===== config.mk =====
export PLATFORM = asap7
export DESIGN_NAME = key_detect_module
export DESIGN_NICKNAME = d
export VERILOG_FILES = /design/src/rtl/key_defines.sv /design/src/rtl/key_sync_module.sv /design/src/rtl/key_detect_module.sv
export SDC_FILE = /design/constraint.sdc
export NUM_CORES = 1
export LEC_CHECK = 0
export BUFFER_PORTS_ARGS = -buffer_cell BUFx2_ASAP7_75t_R
export CAP_MARGIN = 30
export CORE_UTILIZATION = 48
export CORNER = TC
export DETAILED_ROUTE_END_ITERATION = 12
export PLACE_DENSITY = 0.69
export SKIP_LAST_GASP = 1
export SLEW_MARGIN = 25
export SYNTH_ARGS = -nofsm -noshare
export SYNTH_HDL_FRONTEND = slang
export SYNTH_HIERARCHICAL = 1
export SYNTH_MINIMUM_KEEP_SIZE = 0
export SYNTH_SLANG_ARGS = --single-unit

===== constraint.sdc =====
# times in ps, capacitances in fF
create_clock -name CLK -period 354 [get_ports CLK]
set_clock_uncertainty 15 [all_clocks]
set_input_delay 53.1 -clock CLK [delete_from_list [all_inputs] [get_ports CLK]]
set_output_delay 53.1 -clock CLK [all_outputs]
set_load 0.5 [all_outputs]

===== src/rtl/key_defines.sv =====
// Shared constants for the key debouncer: FSM encodings and default timing.
// Default timing assumes the 50 MHz board clock.
package key_defines;

   typedef enum logic [1:0] {
      IDLE       = 2'd0,
      DB_PRESS   = 2'd1,
      HELD       = 2'd2,
      DB_RELEASE = 2'd3
   } key_state_t;

   localparam int                   CNT_W_DEF = 26;
   localparam logic [CNT_W_DEF-1:0] T10MS_DEF = 26'd499_999;    // 10 ms - 1
   localparam logic [CNT_W_DEF-1:0] TLONG_DEF = 26'd49_999_999; // 1 s - 1

endpackage


===== src/rtl/key_sync_module.sv =====
// Two-flop synchronizer for an asynchronous board input.
// Both stages reset to 1 so an idle active-low pin reads as released.
module key_sync_module (
   input  logic i_clk,
   input  logic i_rst,
   input  logic i_d,
   output logic o_q
);

   logic r_meta;
   logic r_sync;

   always_ff @(posedge i_clk or posedge i_rst) begin
      if (i_rst) begin
         r_meta <= 1'b1;
         r_sync <= 1'b1;
      end else begin
         r_meta <= i_d;
         r_sync <= r_meta;
      end
   end

   assign o_q = r_sync;

endmodule


===== src/rtl/key_detect_module.sv =====
// Active-low pushbutton debouncer with registered press/release pulses and level.
// Define KEY_LONGPRESS_EN to add a one-shot long-press pulse on Key_Long.
module key_detect_module
   import key_defines::*;
#(
   parameter int               CNT_W = CNT_W_DEF,
   parameter logic [CNT_W-1:0] T10MS = T10MS_DEF,
   parameter logic [CNT_W-1:0] TLONG = TLONG_DEF
) (
   input  logic CLK,
   input  logic RST,
   input  logic Key_In,
   output logic Key_Press,
   output logic Key_Release,
   output logic Key_State,
   output logic Key_Long
);

   logic             w_sync;
   key_state_t       r_state, w_state_nxt;
   logic [CNT_W-1:0] r_cnt, w_cnt_nxt;
   logic             r_press, w_press_nxt;
   logic             r_release, w_release_nxt;
   logic             r_key_state, w_key_state_nxt;

   key_sync_module u_sync (
      .i_clk (CLK),
      .i_rst (RST),
      .i_d   (Key_In),
      .o_q   (w_sync)
   );

   always_ff @(posedge CLK or posedge RST) begin
      if (RST) begin
         r_state     <= IDLE;
         r_cnt       <= '0;
         r_press     <= 1'b0;
         r_release   <= 1'b0;
         r_key_state <= 1'b0;
      end else begin
         r_state     <= w_state_nxt;
         r_cnt       <= w_cnt_nxt;
         r_press     <= w_press_nxt;
         r_release   <= w_release_nxt;
         r_key_state <= w_key_state_nxt;
      end
   end

   // Counter is zeroed in the stable states, so each debounce window starts at 0
   always_comb begin
      w_state_nxt     = r_state;
      w_cnt_nxt       = r_cnt;
      w_press_nxt     = 1'b0;
      w_release_nxt   = 1'b0;
      w_key_state_nxt = r_key_state;
      case (r_state)
         IDLE: begin
            w_cnt_nxt = '0;
            if (!w_sync) w_state_nxt = DB_PRESS;
         end
         DB_PRESS: begin
            if (w_sync) begin
               w_state_nxt = IDLE;
            end else if (r_cnt == T10MS) begin
               w_state_nxt     = HELD;
               w_press_nxt     = 1'b1;
               w_key_state_nxt = 1'b1;
            end else begin
               w_cnt_nxt = r_cnt + 1'b1;
            end
         end
         HELD: begin
            w_cnt_nxt = '0;
            if (w_sync) w_state_nxt = DB_RELEASE;
         end
         DB_RELEASE: begin
            if (!w_sync) begin
               w_state_nxt = HELD;
            end else if (r_cnt == T10MS) begin
               w_state_nxt     = IDLE;
               w_release_nxt   = 1'b1;
               w_key_state_nxt = 1'b0;
            end else begin
               w_cnt_nxt = r_cnt + 1'b1;
            end
         end
         default: w_state_nxt = IDLE;
      endcase
   end

   assign Key_Press   = r_press;
   assign Key_Release = r_release;
   assign Key_State   = r_key_state;

`ifdef KEY_LONGPRESS_EN
   logic [CNT_W-1:0] r_long_cnt;
   logic             r_long_done;
   logic             r_long;

   // Counts through release bounces; r_long_done limits it to one pulse per press
   always_ff @(posedge CLK or posedge RST) begin
      if (RST) begin
         r_long_cnt  <= '0;
         r_long_done <= 1'b0;
         r_long      <= 1'b0;
      end else begin
         r_long <= 1'b0;
         if (r_state == IDLE) begin
            r_long_cnt  <= '0;
            r_long_done <= 1'b0;
         end else if (r_state == HELD || r_state == DB_RELEASE) begin
            if (r_long_cnt == TLONG) begin
               if (!r_long_done) begin
                  r_long      <= 1'b1;
                  r_long_done <= 1'b1;
               end
            end else begin
               r_long_cnt <= r_long_cnt + 1'b1;
            end
         end
      end
   end

   assign Key_Long = r_long;
`else
   logic w_unused_tlong;
   assign w_unused_tlong = ^TLONG;
   assign Key_Long       = 1'b0;
`endif

endmodule

Word-level counts from Yosys, hierarchy flattened
Index checks and enable logic that the tools add are counted.
{"block": "word_totals", "reg_bits": 33, "latch_bits": 0, "mem_bits_rw": 0, "rom_bits": 0, "word_cells": 47, "mem_count": 0}
{"block": "classes", "add_sub_neg": 1, "n_mul": 0, "div": 0, "magnitude_cmp": 0, "n_eq_ne": 12, "shifts": 0, "muxes": 21, "bitwise_logic": 0, "n_reduce_logical": 6}
{"operator": "2-to-1 mux 26 bit", "count": 3}
{"operator": "one-hot mux 26 bit (3 select lines)", "count": 1}
{"operator": "adder 26 x 1 -> 26 bit (second input constant)", "count": 1}
{"operator": "== test 26 x 19 -> 1 bit (second input constant)", "count": 1}
{"operator": "2-to-1 mux 2 bit", "count": 6}
{"operator": "2-to-1 mux 1 bit", "count": 9}
{"operator": "inequality test 2 bit (second input constant)", "count": 4}
{"operator": "one-hot mux 2 bit (4 select lines)", "count": 1}
{"operator": "AND reduction 5 bit", "count": 1}
{"operator": "== test 2 bit (second input constant)", "count": 2}
{"operator": "inequality test 2 x 1 -> 1 bit (second input constant)", "count": 2}
{"operator": "AND reduction 4 bit", "count": 1}
{"operator": "inequality test 3 x 2 -> 1 bit (second input constant)", "count": 1}
{"operator": "inequality test 3 bit (second input constant)", "count": 1}
{"operator": "== test 2 x 1 -> 1 bit (second input constant)", "count": 1}
{"operator": "logical NOT 2 bit", "count": 1}
{"operator": "one-hot mux 1 bit (2 select lines)", "count": 1}
{"operator": "AND reduction 2 bit", "count": 1}
{"operator": "nonzero test 2 bit", "count": 1}
{"operator": "OR reduction 2 bit", "count": 1}

Longest topological paths before layout
Gate-level depths: netlist (run 1).
{"block": "logic_depth", "word_depth": 4, "mapped_depth": 8}

Modules after synthesis
Netlist (run 1), hierarchy kept.
{"module": "key_detect_module", "n_inst": 1, "cells_per_inst": 206, "area_each_um2": 27.804, "seq_area_each_um2": 11.751}
{"module": "key_sync_module", "n_inst": 1, "cells_per_inst": 6, "area_each_um2": 1.021, "seq_area_each_um2": 0.758}

Least setup slack after synthesis (run 1)
Ideal clock, no wire load.
{"block": "synth_path", "path_type": "flip-flop to flip-flop", "startpoint": "reg r_cnt[4]", "endpoint": "reg r_cnt[5]", "arrival_time_ps": 316.7, "required_time_ps": 311.2, "slack_ps": -5.5, "path_stages_with_launch": 9, "synth_period_minus_slack_ps": 359.5, "path_cell_list": "DFFASRHQNx1 -> OR5x1 -> OR4x1 -> OR4x1 -> BUFx6f -> AND2x4 -> BUFx6f -> OA21x2 -> OAI22x1"}
{"block": "synth_between", "elab_chain_cells": 4, "elab_cells_between_ends": 6, "classes_between": "1 x add/sub; 1 x eq/ne; 4 x mux"}
{"element": "start: declaration", "line_no": "key_detect_module.sv:21", "rtl": "logic [CNT_W-1:0] r_cnt, w_cnt_nxt;"}
{"element": "start signal: assignment", "line_no": "key_detect_module.sv:42", "rtl": "r_cnt <= w_cnt_nxt;"}
{"element": "adder 26 x 1 -> 26 bit or == test 26 x 19 -> 1 bit (tied branches)"}
{"element": "2-to-1 mux 26 bit *", "line_no": "key_detect_module.sv:64, key_detect_module.sv:79"}
{"element": "2-to-1 mux 26 bit, on equally long branches", "line_no": "key_detect_module.sv:62, key_detect_module.sv:77"}
{"element": "one-hot mux 26 bit (3 select lines) *", "line_no": "key_detect_module.sv:56", "rtl": "case (r_state)"}
Mark *: on every way between the ends. The rest lies on a longest branch, timed or not. The select of a mux whose other input is x is not followed.
A chain may end at the register's enable or synchronous reset.

Worst setup path after layout (run 1)
{"block": "layout_path", "startpoint": "reg r_cnt[0]", "endpoint": "reg r_cnt[22]"}
Same word-level chain as after synthesis.

==> results of run 1 <==
kinds of logic (layout without fill, tap and decap cells):
| logic type | count (synthesis) | in the layout | share of synthesized area |
|---|---|---|---|
| XOR/XNOR | 2 | 2 | 0.01113 |
| other | 3 | 34 | 0.004552 |
| buffers and inverters | 44 | 84 | 0.09611 |
| AO/OA/AOI/OAI | 51 | 51 | 0.1907 |
| flip-flops | 33 | 33 | 0.4340 |
| AND/OR/NAND/NOR | 79 | 79 | 0.2635 |
tightest hold or removal path: cells and delay by family:
family	cells	cell delay, ps
buf+inv	4	60
final cells by class:
type	instances	area [um^2]
multi-input cells	132	13.41
flip-flops and latches	33	12.51
inverters	33	1.531
tie cells	34	1.487
repair buffers	43	3.805
well taps	56	1.633
fillers	338	23.15
clock buffers	8	0.8456
sequential cells by signal (all words and copies together), names as in the netlist:
signal         flops
r_cnt             26
u_sync/r_meta      1
r_state            2
u_sync/o_q         1
Key_State          1
Key_Press          1
Key_Release        1
worst max path at each step:
stage	start	to	slack (ps)	cells after the start
global route	r_cnt[0]$_DFFE_PP0P_	r_cnt[25]$_DFFE_PP0P_	-3	7
CTS	r_cnt[3]$_DFFE_PP0P_	r_cnt[15]$_DFFE_PP0P_	0.9	7
global placement	r_cnt[2]$_DFFE_PP0P_	r_cnt[23]$_DFFE_PP0P_	-2	7
floorplan	r_cnt[0]$_DFFE_PP0P_	r_cnt[5]$_DFFE_PP0P_	0.3	8
detailed placement	r_cnt[3]$_DFFE_PP0P_	r_cnt[23]$_DFFE_PP0P_	-5	7
finish	r_cnt[0]$_DFFE_PP0P_	r_cnt[22]$_DFFE_PP0P_	4	7
metrics by stage:
| stage | util | setup slack [ps] | std cells | area, um^2 |
|---|---|---|---|---|
| 3_3_place_gp | 0.5669 | -2.426 | 317 | 33.10 |
| 6_report | 0.6034 | 4.319 | 339 | 35.23 |
| 3_5_place_dp | 0.5669 | -5.466 | 317 | 33.10 |
| 2_1_floorplan | - | 0.2751 | 243 | 30.30 |
| 4_1_cts | 0.5929 | 0.8737 | 332 | 34.61 |
| 5_1_grt | 0.6034 | -2.687 | 339 | 35.23 |
power groups by stage:
stage | logic, mW | clock network (mW) | registers [mW]
floorplan | 0.0326 | 0 | 0.0827
global placement | 0.0473 | 0 | 0.0782
detailed placement | 0.0474 | 0 | 0.0783
CTS | 0.0494 | 0.0782 | 0.0759
global route | 0.0545 | 0.0817 | 0.0762
finish | 0.0519 | 0.0774 | 0.0759
layout by cell type, fill, tap and decap left out, types with 5 or more instances in the layout:
cell | synthesis | routed
DFFASRHQNx1 | 33 | 33
AND3x1 | 9 | 9
OR3x1 | 10 | 10
OA21x2 | 12 | 12
BUFx2 | 5 | 15
AND2x2 | 5 | 5
OR4x1 | 15 | 15
NAND2x1 | 5 | 5
INVx1 | 30 | 30
NOR2x1 | 14 | 14
AOI21x1 | 5 | 5
TIEHIx1 | 2 | 33
AND4x1 | 10 | 10
BUFx3 | 2 | 31
AO21x1 | 15 | 15
OAI21x1 | 11 | 11
metal layers:
| layer | global-route usage | wire [um] |
|---|---|---|
| M6 | 0 | 0 |
| M2 | 0.1740 | 214 |
| M3 | 0.1485 | 273 |
| M4 | 0.01814 | 50 |
| M5 | 0.02155 | 11 |
| M7 | 0 | 0 |
timing repair:
action                                  CTS  global route
setup buffers                             3             7
hold buffers                              4             0
cloned                                    0             0
endpoints found under the setup margin    9            17
pin swaps                                 1             5
hold endpoints to repair                  3             0
==> impl_results.md, run 1 <==
* RSZ-0062 raised after global routing: true
* Most used cell, CP: OR4x1
* Die area at 95.04 um^2
* Mean Syn Cell Area at 0.1360 um^2
* Critical Path AT at 373 ps
* # port buffers at 5
* Worst Path Max Fanout at 4
* Status: finished clean
* Post-synthesis sequential area ratio at 0.4340
* Core area at 58.38 um^2
* DRT Pass-1 Iters at 4
* Worst path top cell family by delay: simple AND/OR/NAND/NOR gates
* N_diodes at 0
* Via/cell ratio at 6.413
* Ys async rst share at 1.000
* Largest cells by area after synthesis: DFFASRHQNx1 43%, OR4x1 5.3%, AO21x1 4.6%
* Post-route ant nets at 0
* Slowest library cell on the worst path: DFFASRHQNx1
* Tmin final at 349.7 ps
* R2r worst-path depth at 7
* Leakage at 28.11 nW
* Most numerous cell in the Yosys netlist: DFFASRHQNx1
* Site Rows at 28
* Cell area after synthesis at 28.83 um^2
* CTS tree: built
* Worst slew pin tran at 141.6 ps
* Hold slack final at 12.88 ps
* Total track usage at 0.07452
* Final TNS setup at 0 ps
* MaxCap Viol Count at 0
* Vias in the first global route at 1,958
* Grt ovf at 0
* Slew Limit Fails at 0
* Global-route wire length before repair at 915 um
* Library cells used by synthesis at 33
* CTS Sinks at 33
* Clock share of power at 0.377
* Worst R2R End: r_cnt[22]$_DFFE_PP0P_
* Comb pwr share at 0.253
* Worst reg2reg setup slack at 4 ps
* Synth warn at 33
* Register bit count reported by yosys at 33
* Vias at 2,174
* Starting density of the core at 0.4938
* Clk Latency, worst-skew pair at 52 ps
* Post-synth top area cell: DFFASRHQNx1
* R2r startpoint: r_cnt[0]$_DFFE_PP0P_
* Crit path buf inv count at 1
* Hold WC Path Type: input port to async pin
* Commonest cells post-synth: 33 x DFFASRHQNx1, 30 x INVx1, 15 x AO21x1, 15 x OR4x1, 14 x NOR2x1
* Area growth from synthesis to layout at 22.20%
* Final hold vios at 0
* Sequential power share at 0.370
* Final GP Congestion at 0.5360
* Critical path cell sequence: OR5x1 -> BUFx3 -> OR4x1 -> OR4x1 -> NOR2x1 -> AND4x1 -> AO21x1
* Largest net degree at the start of global routing at 18
* DRC at 0
* I/O pins at 7
* Switching pwr at 0.06633 mW
* DRT iter0 DRCs at 10
* Worst-path clk slew at 30 ps
* Chip Height at 9.749 um
* Switching share of total power at 0.3232
* Pint at 0.1388 mW
* Top_reg_cell synth: DFFASRHQNx1
* Share of post-route cells with drive strength above 1 at 0.2862
* Crit end category: flop
* Pwr dens at 5825 mW/mm^2
* VDD IR-drop max at 2034 uV
* Startpoint class of the critical path: flop
* Crit path largest cell delay at 66 ps
* Worst rel slew slack at 0.5575
* Clock Path Buffers at 2
* DIE WIDTH at 9.749 um
* Worst path required time at 377 ps
* Synth top area share at 0.4340
* Number of buffers created by CTS at 5
* Root Buffer: BUFx2
* Final setup violation count at 0
* Resize count post-CTS at 0
* F_max at 2860 MHz
* Post-DP HPWL at 409.4 um
* Drt total wl at 551 um
* CP Class: flop to flop
* WL/cell at 1.625 um
* Nets at 285
* Synth Instances at 212
* Tcrit/Tclk final at 0.9878
* Total power at 0.2052 mW
* H-tree Lvls at 2
Power figures use the tool's default switching activity.
==> run 2: changes to the inputs <==
--- a/config.mk
+++ b/config.mk
@@ -7,6 +7,7 @@
 export LEC_CHECK = 0
 export BUFFER_PORTS_ARGS = -buffer_cell BUFx2_ASAP7_75t_R
 export CAP_MARGIN = 30
+export CORE_ASPECT_RATIO = 0.7
 export CORE_UTILIZATION = 48
 export CORNER = TC
 export DETAILED_ROUTE_END_ITERATION = 12
==> constraint.sdc (replaced) <==
# times in ps, capacitances in fF
create_clock -name CLK -period 354 [get_ports CLK]
set_clock_uncertainty 15 [all_clocks]
set_input_delay 17.7 -clock CLK [delete_from_list [all_inputs] [get_ports CLK]]
set_output_delay 17.7 -clock CLK [all_outputs]
set_load 0.5 [all_outputs]
==> impl_results.md, run 2 (synthesis gave the netlist of run 1 again) <==
* Slew Limit Fails at 0 (unchanged)
* VDD IR-drop max at 3388 uV (+67%)
* Max FFs per register at 26 (unchanged)
* Die area at 95.54 um^2 (+0.52%)
* Nets at 291 (+2.1%)
* Core area at 57.34 um^2 (-1.8%)
* Grt ovf at 0 (unchanged)
* H-tree Lvls at 2 (unchanged)
* Status: finished clean
* Critical Path AT at 369 ps (-4 ps)
* Total track usage at 0.08334 (+0.008815)
* CTS tree: built
* Startpoint class of the critical path: flop
* MaxCap Viol Count at 0 (unchanged)
* Drt total wl at 608 um (+10%)
* Worst path required time at 375 ps (-2 ps)
* Crit end category: flop
* Register Area at 12.51 um^2 (unchanged)
* Largest net degree at the start of global routing at 17 (-1)
* I/O pins at 7 (unchanged)
* Chip Height at 8.483 um (-13%)
* Worst reg2reg setup slack at 6 ps (+2 ps)
* Multi-input combinational cell area at 13.43 um^2 (+0.11%)
* DRT iter0 DRCs at 54 (+44)
* DRT Pass-1 Iters at 4 (unchanged)
* Clk Latency, worst-skew pair at 52 ps (about the same)
* DRC at 0 (unchanged)
* Final GP Congestion at 0.5371 (+0.21%)
* Hold WC Path Type: input port to async pin
* CP Class: flop to flop
* DIE WIDTH at 11.26 um (+16%)
* Most frequent cells in the layout: 33 x DFFASRHQNx1, 33 x TIEHIx1, 31 x BUFx3
* N_diodes at 0 (unchanged)
* WL/cell at 1.815 um (+12%)
* Worst slew pin tran at 138.1 ps (-3.496 ps)
* Leakage at 29.28 nW (+4.2%)
* Post-DP HPWL at 428.2 um (+4.6%)
* RSZ-0062 raised after global routing: true
* Root Buffer: BUFx2
* Tmin final at 347.8 ps (-1.838 ps)
* Clock Path Buffers at 2 (unchanged)
* Vias in the first global route at 2,020 (+3.2%)
* Worst-path clk slew at 33 ps (+2 ps)
* Final setup violation count at 0 (unchanged)
* # port buffers at 5 (unchanged)
* Site Rows at 23 (-18%)
* Worst setup endpoint: r_cnt[22]$_DFFE_PP0P_
* Via/cell ratio at 6.896 (+7.5%)
* Hold slack final at 11.85 ps (-1.028 ps)
* Crit path largest cell delay at 66 ps (about the same)
* Slowest library cell on the worst path: DFFASRHQNx1
* Worst rel slew slack at 0.5685 (+0.01092)
* Total power at 0.2073 mW (+1.0%)
* R2r worst-path depth at 7 (unchanged)
* Critical path cell sequence: OR5x1 -> BUFx6f -> OR4x2 -> OR4x1 -> NOR2x1 -> AND4x1 -> AO21x1
* Share of post-route cells with drive strength above 1 at 0.3045 (+0.01828)
* Area after DPL at 33.13 um^2 (about the same)
* R2r startpoint: r_cnt[2]$_DFFE_PP0P_
* Largest regs: r_cnt: 26 flops, r_state: 2 flops
* Biggest register: r_cnt
* CTS Sinks at 33 (unchanged)
* Cell area after layout at 35.53 um^2 (+0.87%)
* Final hold vios at 0 (unchanged)
* Pwr dens at 5835 mW/mm^2 (+0.17%)
* F_max at 2875 MHz (+0.53%)
* Post-route ant nets at 0 (unchanged)
* Global-route wire length before repair at 969 um (+5.9%)
* Area growth from synthesis to layout at 23.27%
* Tcrit/Tclk final at 0.9826 (-0.005193)
* Worst Setup SP: r_cnt[2]$_DFFE_PP0P_
* Vias at 2,310 (+6.3%)
* Worst Path Max Fanout at 7 (+3)
* Filler cell count at 298 (-12%)
* Number of buffers created by CTS at 5 (unchanged)
* Starting density of the core at 0.5027 (+0.008912)
* Worst R2R End: r_cnt[22]$_DFFE_PP0P_
run 2: cell count changes in the layout (fill, tap and decap cells not counted), sizes merged:
cell and delta:
BUF +6
run 2: metrics by stage:
stage	setup slack (ps)	util	std cells	TNS, ps
finish	6.158	0.6196	335	0
global route	-0.4542	0.6196	335	-0.4542
CTS	4.010	0.6120	330	0
detailed placement	-0.04638	0.5777	310	-0.04638
global placement	4.382	0.5777	310	0
floorplan	0.2751	-	243	0
run 2: what timing repair did:
item,CTS,global route
endpoints found under the setup margin,6,7
hold buffers,8,0
pin swaps,1,2
gates resized for setup,1,0
endpoints found under the hold margin,18,0
setup buffers,4,5
run 2: report_power, final:
| part | switching, mW | total, mW | internal, mW |
|---|---|---|---|
| combinational | 0.0270 | 0.0524 | 0.0254 |
| sequential | 0.00348 | 0.0763 | 0.0728 |
| clock | 0.0380 | 0.0786 | 0.0407 |
| total | 0.0684 | 0.207 | 0.139 |
run 2: routing by layer:
metal	up-vias	wire length [um]	global-route usage
M1	851	-	-
M2	1299	248	0.2104
M3	147	283	0.1565
M4	13	65	0.02266
M5	0	10	0.01714
M6	0	0	0
M7	-	0	0
run 2: worst min path at each step:
stage | startpoint | end | slack [ps] | cells past startpoint
floorplan | RST | u_sync/o_q$_DFF_PP1_ | -18 | 1
global placement | RST | u_sync/o_q$_DFF_PP1_ | 4 | 2
detailed placement | RST | u_sync/o_q$_DFF_PP1_ | 4 | 2
CTS | RST | u_sync/r_meta$_DFF_PP1_ | 9 | 6
global route | RST | u_sync/r_meta$_DFF_PP1_ | 11 | 6
finish | RST | u_sync/r_meta$_DFF_PP1_ | 12 | 6
run 2: critical path: cells and delay by family, from the launching register on:
kind / cells / cell delay (ps)
buf+inv: 1 / 23
compound gates: 1 / 17
flops: 1 / 66
simple gates: 5 / 209
run 2: final cells by class:
cell class                      count  area share
Inverter                           33     0.04309
Tie cell                           34     0.04185
Multi-Input combinational cell    132      0.3779
Timing Repair Buffer               49      0.1235
Sequential cell                    33      0.3521
Tap cell                           46     0.03775
Clock buffer                        8     0.02380
==> run 3: changes to the inputs <==
--- a/config.mk
+++ b/config.mk
@@ -8,10 +8,11 @@
 export BUFFER_PORTS_ARGS = -buffer_cell BUFx2_ASAP7_75t_R
 export CAP_MARGIN = 30
 export CORE_ASPECT_RATIO = 0.7
-export CORE_UTILIZATION = 48
+export CORE_MARGIN = 1
+export CORE_UTILIZATION = 55
 export CORNER = TC
 export DETAILED_ROUTE_END_ITERATION = 12
-export PLACE_DENSITY = 0.69
+export PLACE_DENSITY = 0.77
 export SKIP_LAST_GASP = 1
 export SLEW_MARGIN = 25
 export SYNTH_ARGS = -nofsm -noshare
==> impl_results.md, run 3 (synthesis gave the netlist of run 1 again) <==
* Status: finished clean
* WL M3 at 271 um (-4.2%)
* Global-route wire length before repair at 966 um (-0.31%)
* Clock Path Buffers at 2 (unchanged)
* Largest net degree at the start of global routing at 19 (+2)
* Tmin final at 352.3 ps (+4.414 ps)
* Vias at 2,246 (-2.8%)
* Most used cell, CP: OR4x1
* DIE WIDTH at 10.65 um (-5.4%)
* Total power at 0.2054 mW (-0.95%)
* Register Area at 12.51 um^2 (unchanged)
* Final setup violation count at 0 (unchanged)
* M4 routed WL at 90 um (+38%)
* Final hold vios at 0 (unchanged)
* DR top layer: M5
* Final TNS setup at 0 ps (unchanged)
* Crit end category: flop
* Slew Limit Fails at 0 (unchanged)
* Grt ovf at 0 (unchanged)
* N_diodes at 0 (unchanged)
* Crit path buf inv count at 1 (unchanged)
* MaxCap Viol Count at 0 (unchanged)
* Placed Cells at 304 (-1.9%)
* Core area at 51.00 um^2 (-11%)
* Filler cell count at 268 (-10%)
* Most frequent cells in the layout: 33 x DFFASRHQNx1, 33 x TIEHIx1, 30 x INVx1
* Worst Path Max Fanout at 14 (+7)
* I/O pins at 7 (unchanged)
* Vias in the first global route at 1,953 (-3.3%)
* Worst rel slew slack at 0.5153 (-0.05321)
* CTS Sinks at 33 (unchanged)
* Starting density of the core at 0.5652 (+0.06251)
* F_max at 2839 MHz (-1.3%)
* Drt total wl at 595 um (-2.1%)
* Biggest register: r_cnt
* Critical Path AT at 385 ps (+17 ps)
* DRT iter0 DRCs at 64 (+19%)
* Largest regs: r_cnt: 26 flops, r_state: 2 flops
* Area growth from synthesis to layout at 20.18%
* Post-DP HPWL at 425.4 um (-0.65%)
* Slowest library cell on the worst path: DFFASRHQNx1
* DRC at 0 (unchanged)
* DRT Pass-1 Iters at 4 (unchanged)
* Startpoint class of the critical path: flop
* Final GP Congestion at 0.5582 (+3.9%)
* # port buffers at 5 (unchanged)
* Pwr dens at 5928 mW/mm^2 (+1.6%)
* Via/cell ratio at 6.911 (+0.22%)
* Leakage at 27.09 nW (-7.5%)
* Hold WC Path Type: input port to async pin
* Critical path cell sequence: OR5x1 -> OR4x1 -> OR4x1 -> BUFx6f -> AND2x4 -> AO21x1 -> AO21x2
* Multi-input combinational cell area at 13.56 um^2 (+0.98%)
* Post-route ant nets at 0 (unchanged)
* Share of post-route cells with drive strength above 1 at 0.2811 (-0.02336)
* M2 wire length at 226 um (-8.9%)
* CP Class: flop to flop
* Crit path largest cell delay at 71 ps (+5 ps)
* CTS tree: built
* WL/cell at 1.831 um (+0.87%)
* Worst path required time at 387 ps (+13 ps)
* Max FFs per register at 26 (unchanged)
* Worst-path clk slew at 33 ps (about the same)
* Fin util at 0.6792 (+0.05962)
* Tcrit/Tclk final at 0.9951 (+0.01247)
* Total track usage at 0.08915 (+0.005814)
* H-tree Lvls at 2 (unchanged)
* Chip Height at 8.056 um (-5.0%)
* Site Rows at 22 (-4.3%)
* Non-filler instance count after layout at 325 (-3.0%)
* Root Buffer: BUFx2
* Worst slew pin tran at 155.1 ps (+17.03 ps)
* Number of buffers created by CTS at 5 (unchanged)
* RSZ-0062 raised after global routing: true
* VDD IR-drop max at 2983 uV (-12%)
* Clk Latency, worst-skew pair at 52 ps (about the same)
* Die area at 85.81 um^2 (-10%)
* Nets at 283 (-2.7%)
* Worst path top cell family by delay: simple AND/OR/NAND/NOR gates
* Hold slack final at 12.95 ps (+1.100 ps)
==> run 3: cell count changes in the layout (fill, tap and decap cells not counted) <==
cell and delta:
BUFx3 -6, BUFx6f -3, OR4x1 +1, NAND2x2 +1, OR4x2 -1
==> run 3: per-layer routing <==
metal  GRT usage  up-vias
M7             0        -
M6             0        0
M5       0.01613        0
M4       0.02106       10
M3        0.1565      186
M2        0.2458     1214
M1             -      836
==> run 3: repair_timing <==
item,4_1_cts,5_1_grt
setup buffers,2,2
resized for setup,1,1
gates cloned,1,0
setup endpoints to repair,14,6
hold endpoints to repair,20,0
pin swaps,1,1
hold buffers,8,0
==> run 3: report_power, final <==
| group | internal (mW) | switching (mW) |
|---|---|---|
| logic | 0.0239 | 0.0271 |
| registers | 0.0728 | 0.00324 |
| clock network | 0.0407 | 0.0377 |
| total | 0.137 | 0.0680 |
==> run 3: worst min-delay path: cells and delay by family <==
| family | cells | cell delay (ps) |
|---|---|---|
| buffers and inverters | 6 | 95 |
==> run 3: metrics by stage <==
| step | setup slack, ps | area (um^2) |
|---|---|---|
| detailed placement | -9.744 | 32.66 |
| global placement | -4.441 | 32.66 |
| floorplan | 0.2751 | 30.30 |
| CTS | 1.484 | 34.41 |
| global route | -2.087 | 34.64 |
| finish | 1.743 | 34.64 |
==> run 3: area by class of cell <==
cell class	instances	share of cell area
inverters	33	0.04419
well taps	44	0.03704
repair buffers	40	0.09891
flip-flops and latches	33	0.3611
multi-input cells	133	0.3914
tie cells	34	0.04293
clock buffers	8	0.02441
==> run 3: worst paths after layout <==
| kind | from | to | cells past startpoint | slack (ps) |
|---|---|---|---|---|
| worst max-delay path | r_cnt[4]$_DFFE_PP0P_ | r_cnt[10]$_DFFE_PP0P_ | 7 | 2 |
| worst min register to register | u_sync/r_meta$_DFF_PP1_ | u_sync/o_q$_DFF_PP1_ | 1 | 37 |
| min in group CLK | Key_In | u_sync/r_meta$_DFF_PP1_ | 5 | 15 |
| worst max register to register | r_cnt[4]$_DFFE_PP0P_ | r_cnt[10]$_DFFE_PP0P_ | 7 | 2 |
| worst min-delay path | RST | u_sync/r_meta$_DFF_PP1_ | 6 | 13 |
| max in group asynchronous | RST | r_cnt[11]$_DFFE_PP0P_ | 5 | 210 |
